File: config.mk
export PLATFORM = asap7
export DESIGN_NAME = vga_board_writer_flat
export DESIGN_NICKNAME = d
export VERILOG_FILES = /design/src/rtl/vga_board_writer_if.sv /design/src/rtl/vga_board_writer.sv /design/src/flat_wrapper.sv
export SDC_FILE = /design/constraint.sdc
export NUM_CORES = 1
export LEC_CHECK = 0
export BUFFER_PORTS_ARGS = -buffer_cell BUFx3_ASAP7_75t_R
export CAP_MARGIN = 25
export CORE_MARGIN = 1
export CORE_UTILIZATION = 51
export CORNER = BC
export CTS_CLUSTER_SIZE = 8
export DETAILED_ROUTE_END_ITERATION = 10
export GPL_TIMING_DRIVEN = 0
export PLACE_DENSITY = 0.71
export SLEW_MARGIN = 30
export SYNTH_ARGS = -nofsm -noshare
export SYNTH_HDL_FRONTEND = slang
export SYNTH_SLANG_ARGS = --single-unit
File: constraint.sdc
# times in ps, capacitances in fF
create_clock -name clk -period 260 [get_ports clk]
set_clock_uncertainty 5 [all_clocks]
set_input_delay 52 -clock clk [delete_from_list [all_inputs] [get_ports clk]]
set_output_delay 52 -clock clk [all_outputs]
set_load 0.5 [all_outputs]
File: src/rtl/vga_board_writer_if.sv
// Request channel from game logic and RAM write port of the snake board writer.
interface vga_board_writer_if #(
  parameter int unsigned DW = 4,
  parameter int unsigned XW = 5,
  parameter int unsigned YW = 5
);
  logic          req_valid;
  logic          req_ready;
  logic [XW-1:0] req_x;
  logic [YW-1:0] req_y;
  logic [DW-1:0] req_data;

  logic             we;
  logic [XW+YW-1:0] waddr;
  logic [DW-1:0]    wdata;

  modport master (
    output req_valid, req_x, req_y, req_data,
    input  req_ready, we, waddr, wdata
  );

  modport slave (
    input  req_valid, req_x, req_y, req_data,
    output req_ready, we, waddr, wdata
  );
endinterface

File: src/rtl/vga_board_writer.sv
// Write side of the snake board RAM: buffers cell updates in a 4-deep FIFO and
// commits them, or a full-board clear sweep, only while the display is in vblank.
module vga_board_writer #(
  parameter int unsigned    XBLOCKS    = 32,
  parameter int unsigned    YBLOCKS    = 24,
  parameter int unsigned    DW         = 4,
  parameter logic [DW-1:0]  CLEAR_DATA = '0
) (
  input  logic              clk,
  input  logic              reset,
  input  logic              vblank,
  input  logic              clear_req,
  vga_board_writer_if.slave bus,
  output logic              busy,
  output logic              range_err
);

  localparam int unsigned XW    = 5;
  localparam int unsigned YW    = 5;
  localparam int unsigned DEPTH = 4;
  localparam int unsigned PW    = 2;
  localparam int unsigned CW    = 3;

  typedef struct packed {
    logic [XW-1:0] x;
    logic [YW-1:0] y;
    logic [DW-1:0] data;
  } entry_t;

  typedef enum logic [1:0] {
    S_CLEAR = 2'd0,
    S_IDLE  = 2'd1,
    S_DRAIN = 2'd2
  } state_t;

  state_t        state, state_n;
  logic [XW-1:0] cx, cx_n;
  logic [YW-1:0] cy, cy_n;

  entry_t        fifo_mem [DEPTH];
  logic [PW-1:0] wr_ptr, rd_ptr;
  logic [CW-1:0] count;
  entry_t        head;

  logic             accept, in_range, push, pop;
  logic             we_n;
  logic [XW+YW-1:0] waddr_n;
  logic [DW-1:0]    wdata_n;

  // Request handshake and range filtering; out-of-range rows are dropped.
  assign bus.req_ready = (count < CW'(DEPTH));
  assign accept        = bus.req_valid & bus.req_ready;
  assign in_range      = (bus.req_y < YW'(YBLOCKS));
  assign push          = accept & in_range;
  assign head          = fifo_mem[rd_ptr];
  assign busy          = (state == S_CLEAR) || (count != '0);

  // State, sweep counters and the RAM write register.
  always_ff @(posedge clk or negedge reset) begin
    if (!reset) begin
      state     <= S_CLEAR;
      cx        <= '0;
      cy        <= '0;
      bus.we    <= 1'b0;
      bus.waddr <= '0;
      bus.wdata <= '0;
      range_err <= 1'b0;
    end else begin
      state     <= state_n;
      cx        <= cx_n;
      cy        <= cy_n;
      bus.we    <= we_n;
      bus.waddr <= waddr_n;
      bus.wdata <= wdata_n;
      range_err <= accept & ~in_range;
    end
  end

  // Next state, sweep advance and write selection; clear_req beats a pop.
  always_comb begin
    state_n = state;
    cx_n    = cx;
    cy_n    = cy;
    pop     = 1'b0;
    we_n    = 1'b0;
    waddr_n = bus.waddr;
    wdata_n = bus.wdata;
    unique case (state)
      S_CLEAR: begin
        if (vblank) begin
          we_n    = 1'b1;
          waddr_n = {cx, cy};
          wdata_n = CLEAR_DATA;
          if (cx == XW'(XBLOCKS - 1)) begin
            cx_n = '0;
            if (cy == YW'(YBLOCKS - 1)) begin
              cy_n    = '0;
              state_n = S_IDLE;
            end else begin
              cy_n = cy + YW'(1);
            end
          end else begin
            cx_n = cx + XW'(1);
          end
        end
      end
      S_IDLE: begin
        if (clear_req) begin
          state_n = S_CLEAR;
        end else if ((count != '0) && vblank) begin
          state_n = S_DRAIN;
        end
      end
      S_DRAIN: begin
        if (clear_req) begin
          state_n = S_CLEAR;
        end else if ((count == '0) || !vblank) begin
          state_n = S_IDLE;
        end else begin
          pop     = 1'b1;
          we_n    = 1'b1;
          waddr_n = {head.x, head.y};
          wdata_n = head.data;
        end
      end
      default: state_n = S_CLEAR;
    endcase
  end

  // FIFO pointers and occupancy; push and pop may coincide.
  always_ff @(posedge clk or negedge reset) begin
    if (!reset) begin
      wr_ptr <= '0;
      rd_ptr <= '0;
      count  <= '0;
    end else begin
      if (push) begin
        wr_ptr <= wr_ptr + PW'(1);
      end
      if (pop) begin
        rd_ptr <= rd_ptr + PW'(1);
      end
      if (push && !pop) begin
        count <= count + CW'(1);
      end else if (pop && !push) begin
        count <= count - CW'(1);
      end
    end
  end

  // FIFO storage; contents are don't-care until written.
  always_ff @(posedge clk) begin
    if (push) begin
      fifo_mem[wr_ptr] <= '{x: bus.req_x, y: bus.req_y, data: bus.req_data};
    end
  end

endmodule

File: src/flat_wrapper.sv
// flat-port wrapper written by rule: the top's interface ports become plain ports
module vga_board_writer_flat 
#(
  parameter int unsigned    XBLOCKS    = 32,
  parameter int unsigned    YBLOCKS    = 24,
  parameter int unsigned    DW         = 4,
  parameter logic [DW-1:0]  CLEAR_DATA = '0
)
  (clk, reset, vblank, clear_req, busy, range_err, bus_req_valid, bus_req_x, bus_req_y, bus_req_data, bus_req_ready, bus_we, bus_waddr, bus_wdata);
  vga_board_writer_if #(.DW(DW)) bus_i ();
  input  logic clk;
  input  logic reset;
  input  logic vblank;
  input  logic clear_req;
  output logic busy;
  output logic range_err;
  input wire logic [$bits(bus_i.req_valid)-1:0] bus_req_valid;
  input wire logic [$bits(bus_i.req_x)-1:0] bus_req_x;
  input wire logic [$bits(bus_i.req_y)-1:0] bus_req_y;
  input wire logic [$bits(bus_i.req_data)-1:0] bus_req_data;
  output wire logic [$bits(bus_i.req_ready)-1:0] bus_req_ready;
  output wire logic [$bits(bus_i.we)-1:0] bus_we;
  output wire logic [$bits(bus_i.waddr)-1:0] bus_waddr;
  output wire logic [$bits(bus_i.wdata)-1:0] bus_wdata;
  assign bus_i.req_valid = bus_req_valid;
  assign bus_i.req_x = bus_req_x;
  assign bus_i.req_y = bus_req_y;
  assign bus_i.req_data = bus_req_data;
  assign bus_req_ready = bus_i.req_ready;
  assign bus_we = bus_i.we;
  assign bus_waddr = bus_i.waddr;
  assign bus_wdata = bus_i.wdata;
  vga_board_writer #(.XBLOCKS(XBLOCKS), .YBLOCKS(YBLOCKS), .DW(DW), .CLEAR_DATA(CLEAR_DATA)) u_core (.clk(clk), .reset(reset), .vblank(vblank), .clear_req(clear_req), .bus(bus_i), .busy(busy), .range_err(range_err));
endmodule
### After elaboration in Yosys (flattened, before gate mapping)

Memories as Yosys holds them, arrays and structs flattened.
Index checks and enable logic that the tools add are counted.

* memory bits (writable): 56
* word-level logic and storage cells: 78
* output and inout bits: 18
* register bits: 35
* memories: 1

* $add $sub $neg: 6
* reduce and logical (&&, ||, !) cells: 17
* bitwise gates (word level): 4
* multiplexer cells: 27
* eq/ne operators: 11
* magnitude comparators: 2

Memory list
* u_core.fifo_mem: words 4, bits a word 14, read ports 1, clocked after memory_dff 0, write ports 1, line vga_board_writer.sv:40 `entry_t fifo_mem [DEPTH];`

Operators by type and width (number)
* $mux W10: 3
* $pmux W10 S2: 1
* $mux W2: 7
* $mux W4: 3
* $add A5 B1 Y5 const B: 2
* $eq A5 B5 Y1 const B: 2
* $mux W5: 2
* $ne A2 B2 Y1 const B: 5
* $pmux W4 S2: 1
* $mux W1: 6
* $mux W3: 2
* $ne A3 B2 Y1 const B: 2
* $pmux W2 S3: 1
* $lt A5 B5 Y1 const B: 1
* $reduce_and A5 Y1: 1
* $add A2 B1 Y2 const B: 2
* $reduce_and A4 Y1: 1
* $reduce_bool A2 Y1: 2
* $add A3 B1 Y3 const B: 1
* $and A1 B1 Y1: 3
* $logic_and A1 B1 Y1: 3
* $logic_not A1 Y1: 3
* $logic_not A3 Y1: 1
* $lt A3 B3 Y1 const B: 1
* 10 further kinds: 11

### Depth between registers and ports, before layout

Gate-level depths: netlist of the first run.

* depth in word-level cells: 8
* gate-level depth with buffers: 9

### Worst setup path after synthesis of the first run

Ideal clock, no wire load.

* path type: reg-to-reg
* from: register u_core.count[2]
* to: register u_core.count[1]
* library setup time: 14.7 ps
* buffers on the path: 1
* data required time: 240.3 ps
* clock period less this slack: 218.4 ps
* setup slack: 41.6 ps
* stages on the path, launching flop included: 8
* data arrival time: 198.8 ps
* path through: DFFASRHQNx1 BUFx6f NAND3x1 AND5x1 OR2x2 FAx1 NAND2x1 OA21x2

* word-level cells in the longest chain between the ends: 8

Ends and longest elaborated chain
* from (decl): line vga_board_writer.sv:42 `logic [CW-1:0] count;`
* from (signal assigned): line vga_board_writer.sv:144 `count <= count + CW'(1);`
* from (signal assigned): line vga_board_writer.sv:146 `count <= count - CW'(1);`
* parallel branches: the longest is 8 deep, another holds $lt A3 B3 Y1

Several ways; the timed one is not identified.
A chain may end at the register's enable or synchronous reset.

### Worst setup path in the final report of the first run

Ends and elaborated chain as after synthesis.

==> flow_metrics.py, run 1 <==
metrics = {
    "worst_setup_path": {
        "critical_path_class": "register to register",
        "critPathLaunchType": "register",
        "r2r_cells": 7,
        "worstPathRequired_ps": 293,
        "cp.arrival_ps": 269,
        "path_max_fanout": 6,
        "critPathCaptureType": "register",
    },
    "placed_design": {
        "dp_hpwl_um": 829,
        "portBuffers": 36,
        "gp_congestion": 0.565,
    },
    "logic_synthesis": {
        "synthCells": 439,
        "synth_compound_area_share_pct": 20.7,
        "syn_area_per_cell_um2": 0.142,
        "synth-simple-area-share_pct": 20.5,
        "synth_fa_ha_area_share_pct": 0.328,
        "syn_area_um2": 62.2,
        "synth_cell_types": 33,
        "ys_seq_elements": 91,
        "synthXorXnorAreaFrac_pct": 3.10,
        "synth_comb_area_leader": "compound AO/OA/AOI/OAI gates",
        "ys_warn_count": 1,
        "ys_seq_area_share_pct": 47.6,
    },
    "sta": {
        "worst_hold_slack_ps": -0.238,
        "max_freq_ghz": 4.23,
        "setup_viol": 0,
        "finalHoldViolCount": 1,
        "fin_crit_sh_pct": 90.9,
        "max_slew_margin_pct": 71.8,
        "drv_slew": 0,
        "tightest_slew_ps": 90.2,
        "rsz0062_at_grt": "no",
        "min_period_ps": 236,
        "fin_tns_setup_ps": 0,
    },
    "die": {
        "die_w_um": 13.0,
        "row_count": 40,
        "die_area_um2": 170,
        "ioPinCount": 37,
        "die_h_um": 13.0,
        "core-area_um2": 118,
        "start_util_pct": 52.5,
    },
    "detailed_routing": {
        "wirelength_um": 1170,
        "routed_via_density": 6.80,
        "first_pass_iters": 4,
        "vias": 4113,
        "drtIter0Drc": 76,
        "wire_per_inst_um": 1.93,
        "antenna_left": 0,
        "drc": 0,
    },
    "clock_tree": {
        "cts_max_level": 3,
        "cts-root-buf": "BUFx4",
        "cts_setup_buffers": 0,
        "cts.path.max_buffers": 2,
        "hold_buffers": 0,
        "cts.sinks": 91,
        "cts_made_buffers": 9,
        "clock_latency_ps": 49,
        "cts_tree": "built",
        "clk_pin_slew_ps": 20,
        "cts_resized": 0,
    },
    "power_and_ir_drop": {
        "seqPwrFrac_pct": 51.7,
        "ir_worst_vdd_mv": 12.8,
        "p_int_uw": 872,
        "leakage_uw": 0.0438,
        "combPwrFrac_pct": 18.6,
        "p_per_area_mw_per_mm2": 17000,
        "p_sw_share_pct": 28.0,
        "power.total_uw": 1210,
        "p_sw_uw": 340,
        "pwr-share-clk_pct": 29.7,
    },
    "run_status": {
        "violations": "negative hold slack",
        "status": "finished, violations left",
    },
    "finish": {
        "multi_input_area_um2": 27.7,
        "nets": 540,
        "area_delta_synth_final_pct": 14.4,
        "nFillCells": 651,
        "drive_gt1_share_pct": 32.8,
        "final_util_pct": 60.1,
        "seq_area_um2": 29.6,
        "n_antenna_cell": 0,
    },
    "global_routing": {
        "grt_pass1_wl_um": 1850,
        "grt_pass1_vias": 3773,
        "grt_overflow": 0,
        "grt_max_degree": 36,
        "track_usage_pct": 8.77,
    },
    "flow_run": {
        "maxCapViolCount": 0,
    },
    "hold_path": {
        "hold_class": "input pin to asynchronous set/reset pin",
    },
}
## state kept, by name (all words and copies together), names as in the netlist
name and flops:
u_core.cx 5, u_core.bus.we 1, u_core.wr_ptr 2, u_core.state 2, u_core.cy 5, u_core.bus.wdata 4, u_core.rd_ptr 2, u_core.range_err 1
u_core.bus.waddr 10, u_core.count 3, u_core.fifo_mem 56
## Yosys cell counts, drive strengths merged
library cell,number,area [um2]
BUF,27,2.67
OAI21,7,0.816
AND4,2,0.204
NOR2,18,1.57
FA,1,0.204
XOR2,6,0.962
OR5,1,0.117
NAND2,73,6.39
DFFASRHQN,35,13.3
AO221,1,0.146
AO21,18,1.57
DFFHQN,56,16.3
NAND3,2,0.321
OR2,6,0.525
OR4,7,0.714
AND5,1,0.117
OA211,24,2.80
NOR3,1,0.292
OR3,19,1.66
XNOR2,6,0.962
TIEHI,1,0.0437
AND2,5,0.496
OA21,44,4.49
INV,48,2.11
AO32,10,1.17
AND3,4,0.350
AOI21,16,1.87
## power by group through the flow
stage / clock network [uW] / registers [uW] / logic, uW
2_1_floorplan: 0 / 639 / 161
3_3_place_gp: 0 / 645 / 224
3_5_place_dp: 0 / 646 / 226
4_1_cts: 361 / 627 / 226
5_1_grt: 378 / 630 / 237
6_report: 360 / 627 / 225
## path summary, 6_finish.rpt
check / from / end / slack, ps
worst min register to register: u_core.bus.wdata[3] / u_core.bus.wdata[3] / 33
worst max-delay path: u_core.count[2] / u_core.count[1] / 24
worst min-delay path: reset / u_core.state[1] / -0.2
max in group asynchronous: reset / u_core.bus.wdata[2] / 222
min in group clk: bus_req_valid / u_core.range_err / 5
worst max register to register: u_core.count[2] / u_core.count[1] / 24
## through the flow
stage / setup slack [ps] / area (um2) / cells
2_1_floorplan: 41.6 / 63.7 / 473
3_3_place_gp: 30.6 / 69.1 / 589
3_5_place_dp: 25.6 / 69.1 / 589
4_1_cts: 23.8 / 71.1 / 605
5_1_grt: 17.2 / 71.1 / 605
6_report: 23.7 / 71.1 / 605
## placed cells by master, fill, tap and decap left out, types with 2 or more instances in the layout
master	count
DFFHQNx1	56
INVx3	4
OA21x2	44
BUFx6f	5
BUFx2	15
AO21x1	18
XNOR2x2	6
BUFx4	9
NAND3x1	2
OR3x1	19
DFFASRHQNx1	35
BUFx3	40
AND3x1	4
AO32x1	10
AND4x1	2
OA211x2	24
OAI21x1	7
OR4x1	7
XOR2x2	6
OR2x2	6
BUFx4f	2
AND2x2	4
INVx1	47
NAND2x1	73
TIEHIx1	35
AOI21x1	16
NOR2x1	18
## layout make-up
cell class | count | share of cell area (%)
tap | 80 | 3.28
tie | 35 | 2.15
sequential | 91 | 41.6
timing repair buffer | 36 | 4.43
clock inverter | 5 | 0.554
multi-input combinational | 272 | 39.0
buffer | 27 | 3.75
inverter | 48 | 2.97
clock buffer | 11 | 2.23
## critical path, cell delays in order, from the launching register on
cell,delay [ps]
DFFASRHQNx1,48
BUFx6f,19
NAND3x1,14
AND5x1,45
OR2x2,25
FAx1,36
NAND2x1,14
OA21x2,17
## cell families after synthesis
family	count (synthesis)
compound gates	120
buf+inv	75
flops	91
fa+ha+maj	1
other cells	1
simple gates	139
xor+xnor	12
## metal layers
| layer | GRT usage [%] | vias up | wire [um] |
|---|---|---|---|
| M1 | - | 1584 | - |
| M6 | 0 | 0 | 0 |
| M3 | 18.0 | 211 | 591 |
| M4 | 2.17 | 31 | 88 |
| M2 | 20.2 | 2287 | 458 |
| M5 | 2.46 | 0 | 25 |
| M7 | 0 | - | 0 |
Power figures use the tool's default switching activity.
==> run 2, diff against run 1 <==
==> constraint.sdc (replaced) <==
# times in ps, capacitances in fF
create_clock -name clk -period 260 [get_ports clk]
set_clock_uncertainty 5 [all_clocks]
set_input_delay 26 -clock clk [delete_from_list [all_inputs] [get_ports clk]]
set_output_delay 26 -clock clk [all_outputs]
set_load 0.5 [all_outputs]
==> run 2 against run 1 <==
Compared with the run above: the run now ends clean; combinational power grew 5%; non-clock buffer count grew 35; sequential cell count is the same; power grew 0.83%; sequential power is essentially flat; routed wire length grew 1.6%; global-route usage grew 0.18 points; critical endpoint unchanged; largest power group unchanged.
==> flow_metrics.py, run 2 (synthesis results as in run 1) <==
metrics = {
    "placed_design": {
        "dp_hpwl_um": 829,
        "portBuffers": 36,
        "gp_congestion": 0.565,
        "dpl-instance-area_um2": 69.1,
        "pre_cts_ws_ps": 25.6,
    },
    "sta": {
        "drv_slew": 0,
        "rsz0062_at_grt": "no",
        "fin_ws_ps": 23.7,
        "fin_tns_setup_ps": 0,
        "setup_viol": 0,
        "fin_crit_sh_pct": 90.9,
        "tightest_slew_ps": 120,
        "worst_hold_slack_ps": 2.13,
        "finalHoldViolCount": 0,
        "max_slew_margin_pct": 62.4,
        "max_freq_ghz": 4.23,
        "min_period_ps": 236,
    },
    "finish": {
        "most-common-layout-cells": "NAND2x1, DFFHQNx1, BUFx2, INVx1, OA21x2",
        "largest_reg_flops": 56,
        "final_area_um2": 73.7,
        "largestRegisters": "u_core.fifo_mem: 56 flops, u_core.bus.waddr: 10 flops",
        "nets": 575,
        "n_antenna_cell": 0,
        "top_register": "u_core.fifo_mem",
        "drive_gt1_share_pct": 37.0,
        "final_common_cell": "NAND2x1",
        "area_delta_synth_final_pct": 18.5,
    },
    "die": {
        "die_h_um": 13.0,
        "die_w_um": 13.0,
        "core-area_um2": 118,
        "row_count": 40,
        "die_area_um2": 170,
        "start_util_pct": 52.5,
        "ioPinCount": 37,
    },
    "hold_path": {
        "hold_class": "input pin to register",
    },
    "power_and_ir_drop": {
        "ir_worst_vdd_mv": 12.8,
        "leakage_uw": 0.0455,
        "power.total_uw": 1220,
        "p_per_area_mw_per_mm2": 16600,
    },
    "global_routing": {
        "grt_overflow": 0,
        "track_usage_pct": 8.94,
        "top_usage_layer": "M2",
        "grt_pass1_wl_um": 1900,
        "grtUsagem3_pct": 18.5,
        "use_m4_pct": 2.14,
        "grt_max_degree": 36,
        "use_m2_pct": 20.6,
        "grt_pass1_vias": 3950,
    },
    "detailed_routing": {
        "antenna_left": 0,
        "wire_per_inst_um": 1.85,
        "drtIter0Drc": 71,
        "drc": 0,
        "routed_via_density": 6.67,
        "vias": 4267,
        "wirelength_um": 1180,
        "first_pass_iters": 3,
    },
    "clock_tree": {
        "cts_resized": 0,
        "cts-root-buf": "BUFx4",
        "cts_max_level": 3,
        "clk_pin_slew_ps": 21,
        "clock_latency_ps": 49,
        "cts_setup_buffers": 0,
        "cts_made_buffers": 9,
        "cts.sinks": 91,
        "cts.path.max_buffers": 2,
        "cts_tree": "built",
        "hold_buffers": 35,
    },
    "worst_setup_path": {
        "critical_path_class": "register to register",
        "cp.arrival_ps": 269,
        "critPathCaptureType": "register",
        "path_max_fanout": 6,
        "worstPathRequired_ps": 293,
        "critPathLaunchType": "register",
    },
    "run_status": {
        "status": "finished clean",
    },
    "flow_run": {
        "maxCapViolCount": 0,
    },
}
[run 2: report_power, final]
part           switching (uW)  internal (uW)
Clock                     189            171
Combinational            96.7            139
Sequential               56.2            570
[run 2: metal layers]
layer | vias to the layer above | wire, um
M1 | 1654 | -
M2 | 2371 | 461
M5 | 0 | 28
M6 | 0 | 0
M7 | - | 0
M4 | 32 | 91
M3 | 210 | 602
[run 2: final cells by class]
class	count	area, um2
inverter	48	2.11
fill	659	44.7
buffer	27	2.67
clock buffer	11	1.59
tap	80	2.33
timing repair buffer	71	5.70
multi-input combinational	272	27.7
sequential	91	29.6
tie	35	1.53
clock inverter	5	0.394
[run 2: worst max-delay path, cell delays in order (launching register included)]
cell and delay [ps]:
DFFASRHQNx1 48, BUFx6f 19, NAND3x1 14, AND5x1 45, OR2x2 25, FAx1 36, NAND2x1 14, OA21x2 17
[run 2: final timing paths]
path | startpoint | end | slack (ps) | depth (start not counted)
setup / recovery | u_core.count[2] | u_core.count[1] | 24 | 7
hold / removal | bus_req_y[3] | u_core.fifo_mem[0][7] | 2 | 3
setup reg to reg | u_core.count[2] | u_core.count[1] | 24 | 7
hold reg to reg | u_core.bus.wdata[3] | u_core.bus.wdata[3] | 33 | 1
max in group asynchronous | reset | u_core.bus.waddr[0] | 212 | 3
min in group asynchronous | reset | u_core.state[1] | 6 | 3
[run 2: metrics by stage]
step / cells / utilization [%]
floorplan: 473 / -
global placement: 589 / 58.4
detailed placement: 589 / 58.4
CTS: 640 / 62.2
global route: 640 / 62.2
finish: 640 / 62.2
==> run 3, diff against run 2 <==
--- a/config.mk
+++ b/config.mk
@@ -5,15 +5,16 @@
 export SDC_FILE = /design/constraint.sdc
 export NUM_CORES = 1
 export LEC_CHECK = 0
+export ABC_AREA = 1
 export BUFFER_PORTS_ARGS = -buffer_cell BUFx3_ASAP7_75t_R
 export CAP_MARGIN = 25
 export CORE_MARGIN = 1
-export CORE_UTILIZATION = 51
+export CORE_UTILIZATION = 55
 export CORNER = BC
 export CTS_CLUSTER_SIZE = 8
 export DETAILED_ROUTE_END_ITERATION = 10
 export GPL_TIMING_DRIVEN = 0
-export PLACE_DENSITY = 0.71
+export PLACE_DENSITY = 0.76
 export SLEW_MARGIN = 30
 export SYNTH_ARGS = -nofsm -noshare
 export SYNTH_HDL_FRONTEND = slang
==> run 3 against run 2 <==
Compared with the run above: sequential power grew 95%; synthesized cell count is 7.1% higher; register-to-register slack better by 16 ps; final cell count rose by 5.0%; combinational power grew to 5.0 times the previous value; design area grew 3.6%; largest cell class is now multi-input gates; largest power group unchanged.
==> flow_metrics.py, run 3 <==
metrics = {
    "detailed_routing": {
        "wire_per_inst_um": 1.75,
        "vias": 4353,
        "drc": 0,
        "drtIter0Drc": 61,
        "antenna_left": 0,
        "wirelength_um": 1180,
        "routed_via_density": 6.48,
        "first_pass_iters": 5,
    },
    "logic_synthesis": {
        "yosysMostFrequentCell": "NOR2x1",
        "syn_area_um2": 64.8,
        "synthTopCellsByArea": "DFFHQNx1, DFFASRHQNx1, NOR2x1, AO21x1, OAI21x1",
        "synth_top_cell_by_area": "DFFHQNx1",
        "synthFlopType": "DFFHQNx1",
        "ys_seq_area_share_pct": 45.7,
        "synthCells": 470,
        "async_flop_share_pct": 38.5,
        "ys_warn_count": 1,
        "synth_common_cells": "NOR2x1, AO21x1, DFFHQNx1, INVx1, DFFASRHQNx1",
        "synth_cell_types": 29,
        "synth_top_cell_area_share_pct": 25.2,
        "syn_area_per_cell_um2": 0.138,
        "ys_seq_elements": 91,
    },
    "die": {
        "die_h_um": 12.9,
        "core-area_um2": 114,
        "ioPinCount": 37,
        "row_count": 39,
        "start_util_pct": 57.0,
        "die_w_um": 12.9,
        "die_area_um2": 165,
    },
    "flow_run": {
        "maxCapViolCount": 0,
    },
    "clock_tree": {
        "cts.path.max_buffers": 2,
        "cts_tree": "built",
        "cts.sinks": 91,
        "cts_resized": 0,
        "cts-root-buf": "BUFx4",
        "cts_made_buffers": 9,
        "cts_max_level": 3,
        "clock_latency_ps": 48,
        "clk_pin_slew_ps": 20,
        "cts_setup_buffers": 0,
    },
    "finish": {
        "nFillCells": 600,
        "nets": 609,
        "largest_reg_flops": 56,
        "largestRegisters": "u_core.fifo_mem: 56 flops, u_core.bus.waddr: 10 flops",
        "area_delta_synth_final_pct": 17.9,
        "final_common_cell": "NOR2x1",
        "final_area_um2": 76.4,
        "n_antenna_cell": 0,
        "drive_gt1_share_pct": 30.6,
        "most-common-layout-cells": "NOR2x1, AO21x1, DFFHQNx1, BUFx2, INVx1",
        "top_register": "u_core.fifo_mem",
    },
    "placed_design": {
        "gp_congestion": 0.566,
        "dpl-instance-area_um2": 71.7,
        "pre_cts_ws_ps": 42.8,
        "portBuffers": 36,
        "dp_hpwl_um": 833,
    },
    "global_routing": {
        "grt_pass1_wl_um": 1940,
        "grt_max_degree": 36,
        "track_usage_pct": 9.21,
        "grt_overflow": 0,
        "grt_pass1_vias": 4009,
    },
    "sta": {
        "fin_ws_ps": 40.0,
        "fin_crit_sh_pct": 84.6,
        "fin_tns_setup_ps": 0,
        "worst_hold_slack_ps": 2.26,
        "tightest_slew_ps": 124,
        "min_period_ps": 220,
        "max_freq_ghz": 4.55,
        "max_slew_margin_pct": 61.3,
        "finalHoldViolCount": 0,
        "rsz0062_at_grt": "no",
        "drv_slew": 0,
        "setup_viol": 0,
    },
    "power_and_ir_drop": {
        "leakage_uw": 0.0423,
        "ir_worst_vdd_mv": 12.7,
        "p_per_area_mw_per_mm2": 35900,
    },
    "worst_setup_path": {
        "worstPathRequired_ps": 292,
        "critPathCaptureType": "register",
        "critPathLaunchType": "register",
        "path_max_fanout": 7,
        "cp.arrival_ps": 252,
        "critical_path_class": "register to register",
    },
    "run_status": {
        "status": "finished clean",
    },
    "hold_path": {
        "hold_class": "input pin to register",
    },
}
## run 3: changes by cell type in the layout (fill, tap and decap cells not counted), moves of 6 or more
cell / previous run / this run
OR2x2: 6 / 0
NOR2x1: 18 / 107
NAND2x2: 0 / 6
AO32x1: 10 / 0
AO21x1: 18 / 70
OA211x2: 24 / 1
AOI21x1: 16 / 5
XNOR2x2: 6 / 0
NAND2x1: 73 / 10
OR3x1: 19 / 2
OA21x2: 44 / 18
AO21x2: 0 / 21
OAI21x1: 7 / 33
## run 3: layout make-up
cell class | instances | area [um2] | area share [%]
repair buffers | 74 | 5.92 | 7.75
clock buffers | 14 | 1.72 | 2.25
tie cells | 35 | 1.53 | 2.00
clock inverters | 2 | 0.175 | 0.229
multi-input cells | 306 | 30.3 | 39.7
inverters | 49 | 2.23 | 2.92
plain buffers | 23 | 2.61 | 3.42
flip-flops and latches | 91 | 29.6 | 38.8
well taps | 78 | 2.27 | 2.98
## run 3: per-layer routing
metal / GRT usage, % / wire [um] / vias up
M7: 0 / 0 / -
M6: 0 / 0 / 0
M5: 2.59 / 25 / 0
M4: 2.13 / 107 / 21
M3: 17.7 / 557 / 229
M2: 22.9 / 485 / 2393
M1: - / - / 1710
## run 3: worst paths after layout
path                       slack [ps]       startpoint  cells after the start                     to
max                                40  u_core.state[0]                      9        u_core.count[2]
min                                 2     bus_req_y[3]                      3  u_core.fifo_mem[0][7]
max reg2reg                        40  u_core.state[0]                      9        u_core.count[2]
min reg2reg                        40     u_core.cy[2]                      1           u_core.cy[2]
max in group asynchronous         207            reset                      3    u_core.bus.wdata[3]
min in group asynchronous          10            reset                      3        u_core.count[1]
## run 3: stage by stage
step                utilization [%]  std cells  power [uW]
detailed placement             63.0        618        2400
finish                         67.1        672        2740
global route                   67.1        672        2840
global placement               63.0        618        2390
CTS                            67.1        672        2750
floorplan                         -        504        2220
## run 3: timing repair
item / in CTS / in global routing
endpoints found under the hold margin: 94 / 0
hold buffers: 38 / 0
setup endpoints to repair: 0 / 0
## run 3: where the power goes
| group | switching, uW | leakage, uW | internal, uW |
|---|---|---|---|
| registers | 246 | 0.0126 | 970 |
| logic | 558 | 0.0282 | 624 |
| clock network | 178 | 0.00152 | 167 |
## run 3: cell families (layout without fill, tap and decap cells)
family                   count (synthesis)  after routing  share of synthesized area, %
AND/OR/NAND/NOR                        146            146                          21.1
adder cells (fa/ha/maj)                  1              1                         0.315
XOR/XNOR                                10             10                          2.48
AO/OA/AOI/OAI                          149            149                          22.8
buffers and inverters                   72            162                          7.47
flip-flops                              91             91                          45.7
other                                    1             35                        0.0675
## run 3: worst max-delay path, stage by stage, from the launching register on
cell and delay [ps]:
DFFASRHQNx1 56, INVx2 12, NOR2x2 17, NAND2x2 18, INVx3 9, AOI21x1 18, INVx1 14, FAx1 21
OAI21x1 12, XOR2x2 25
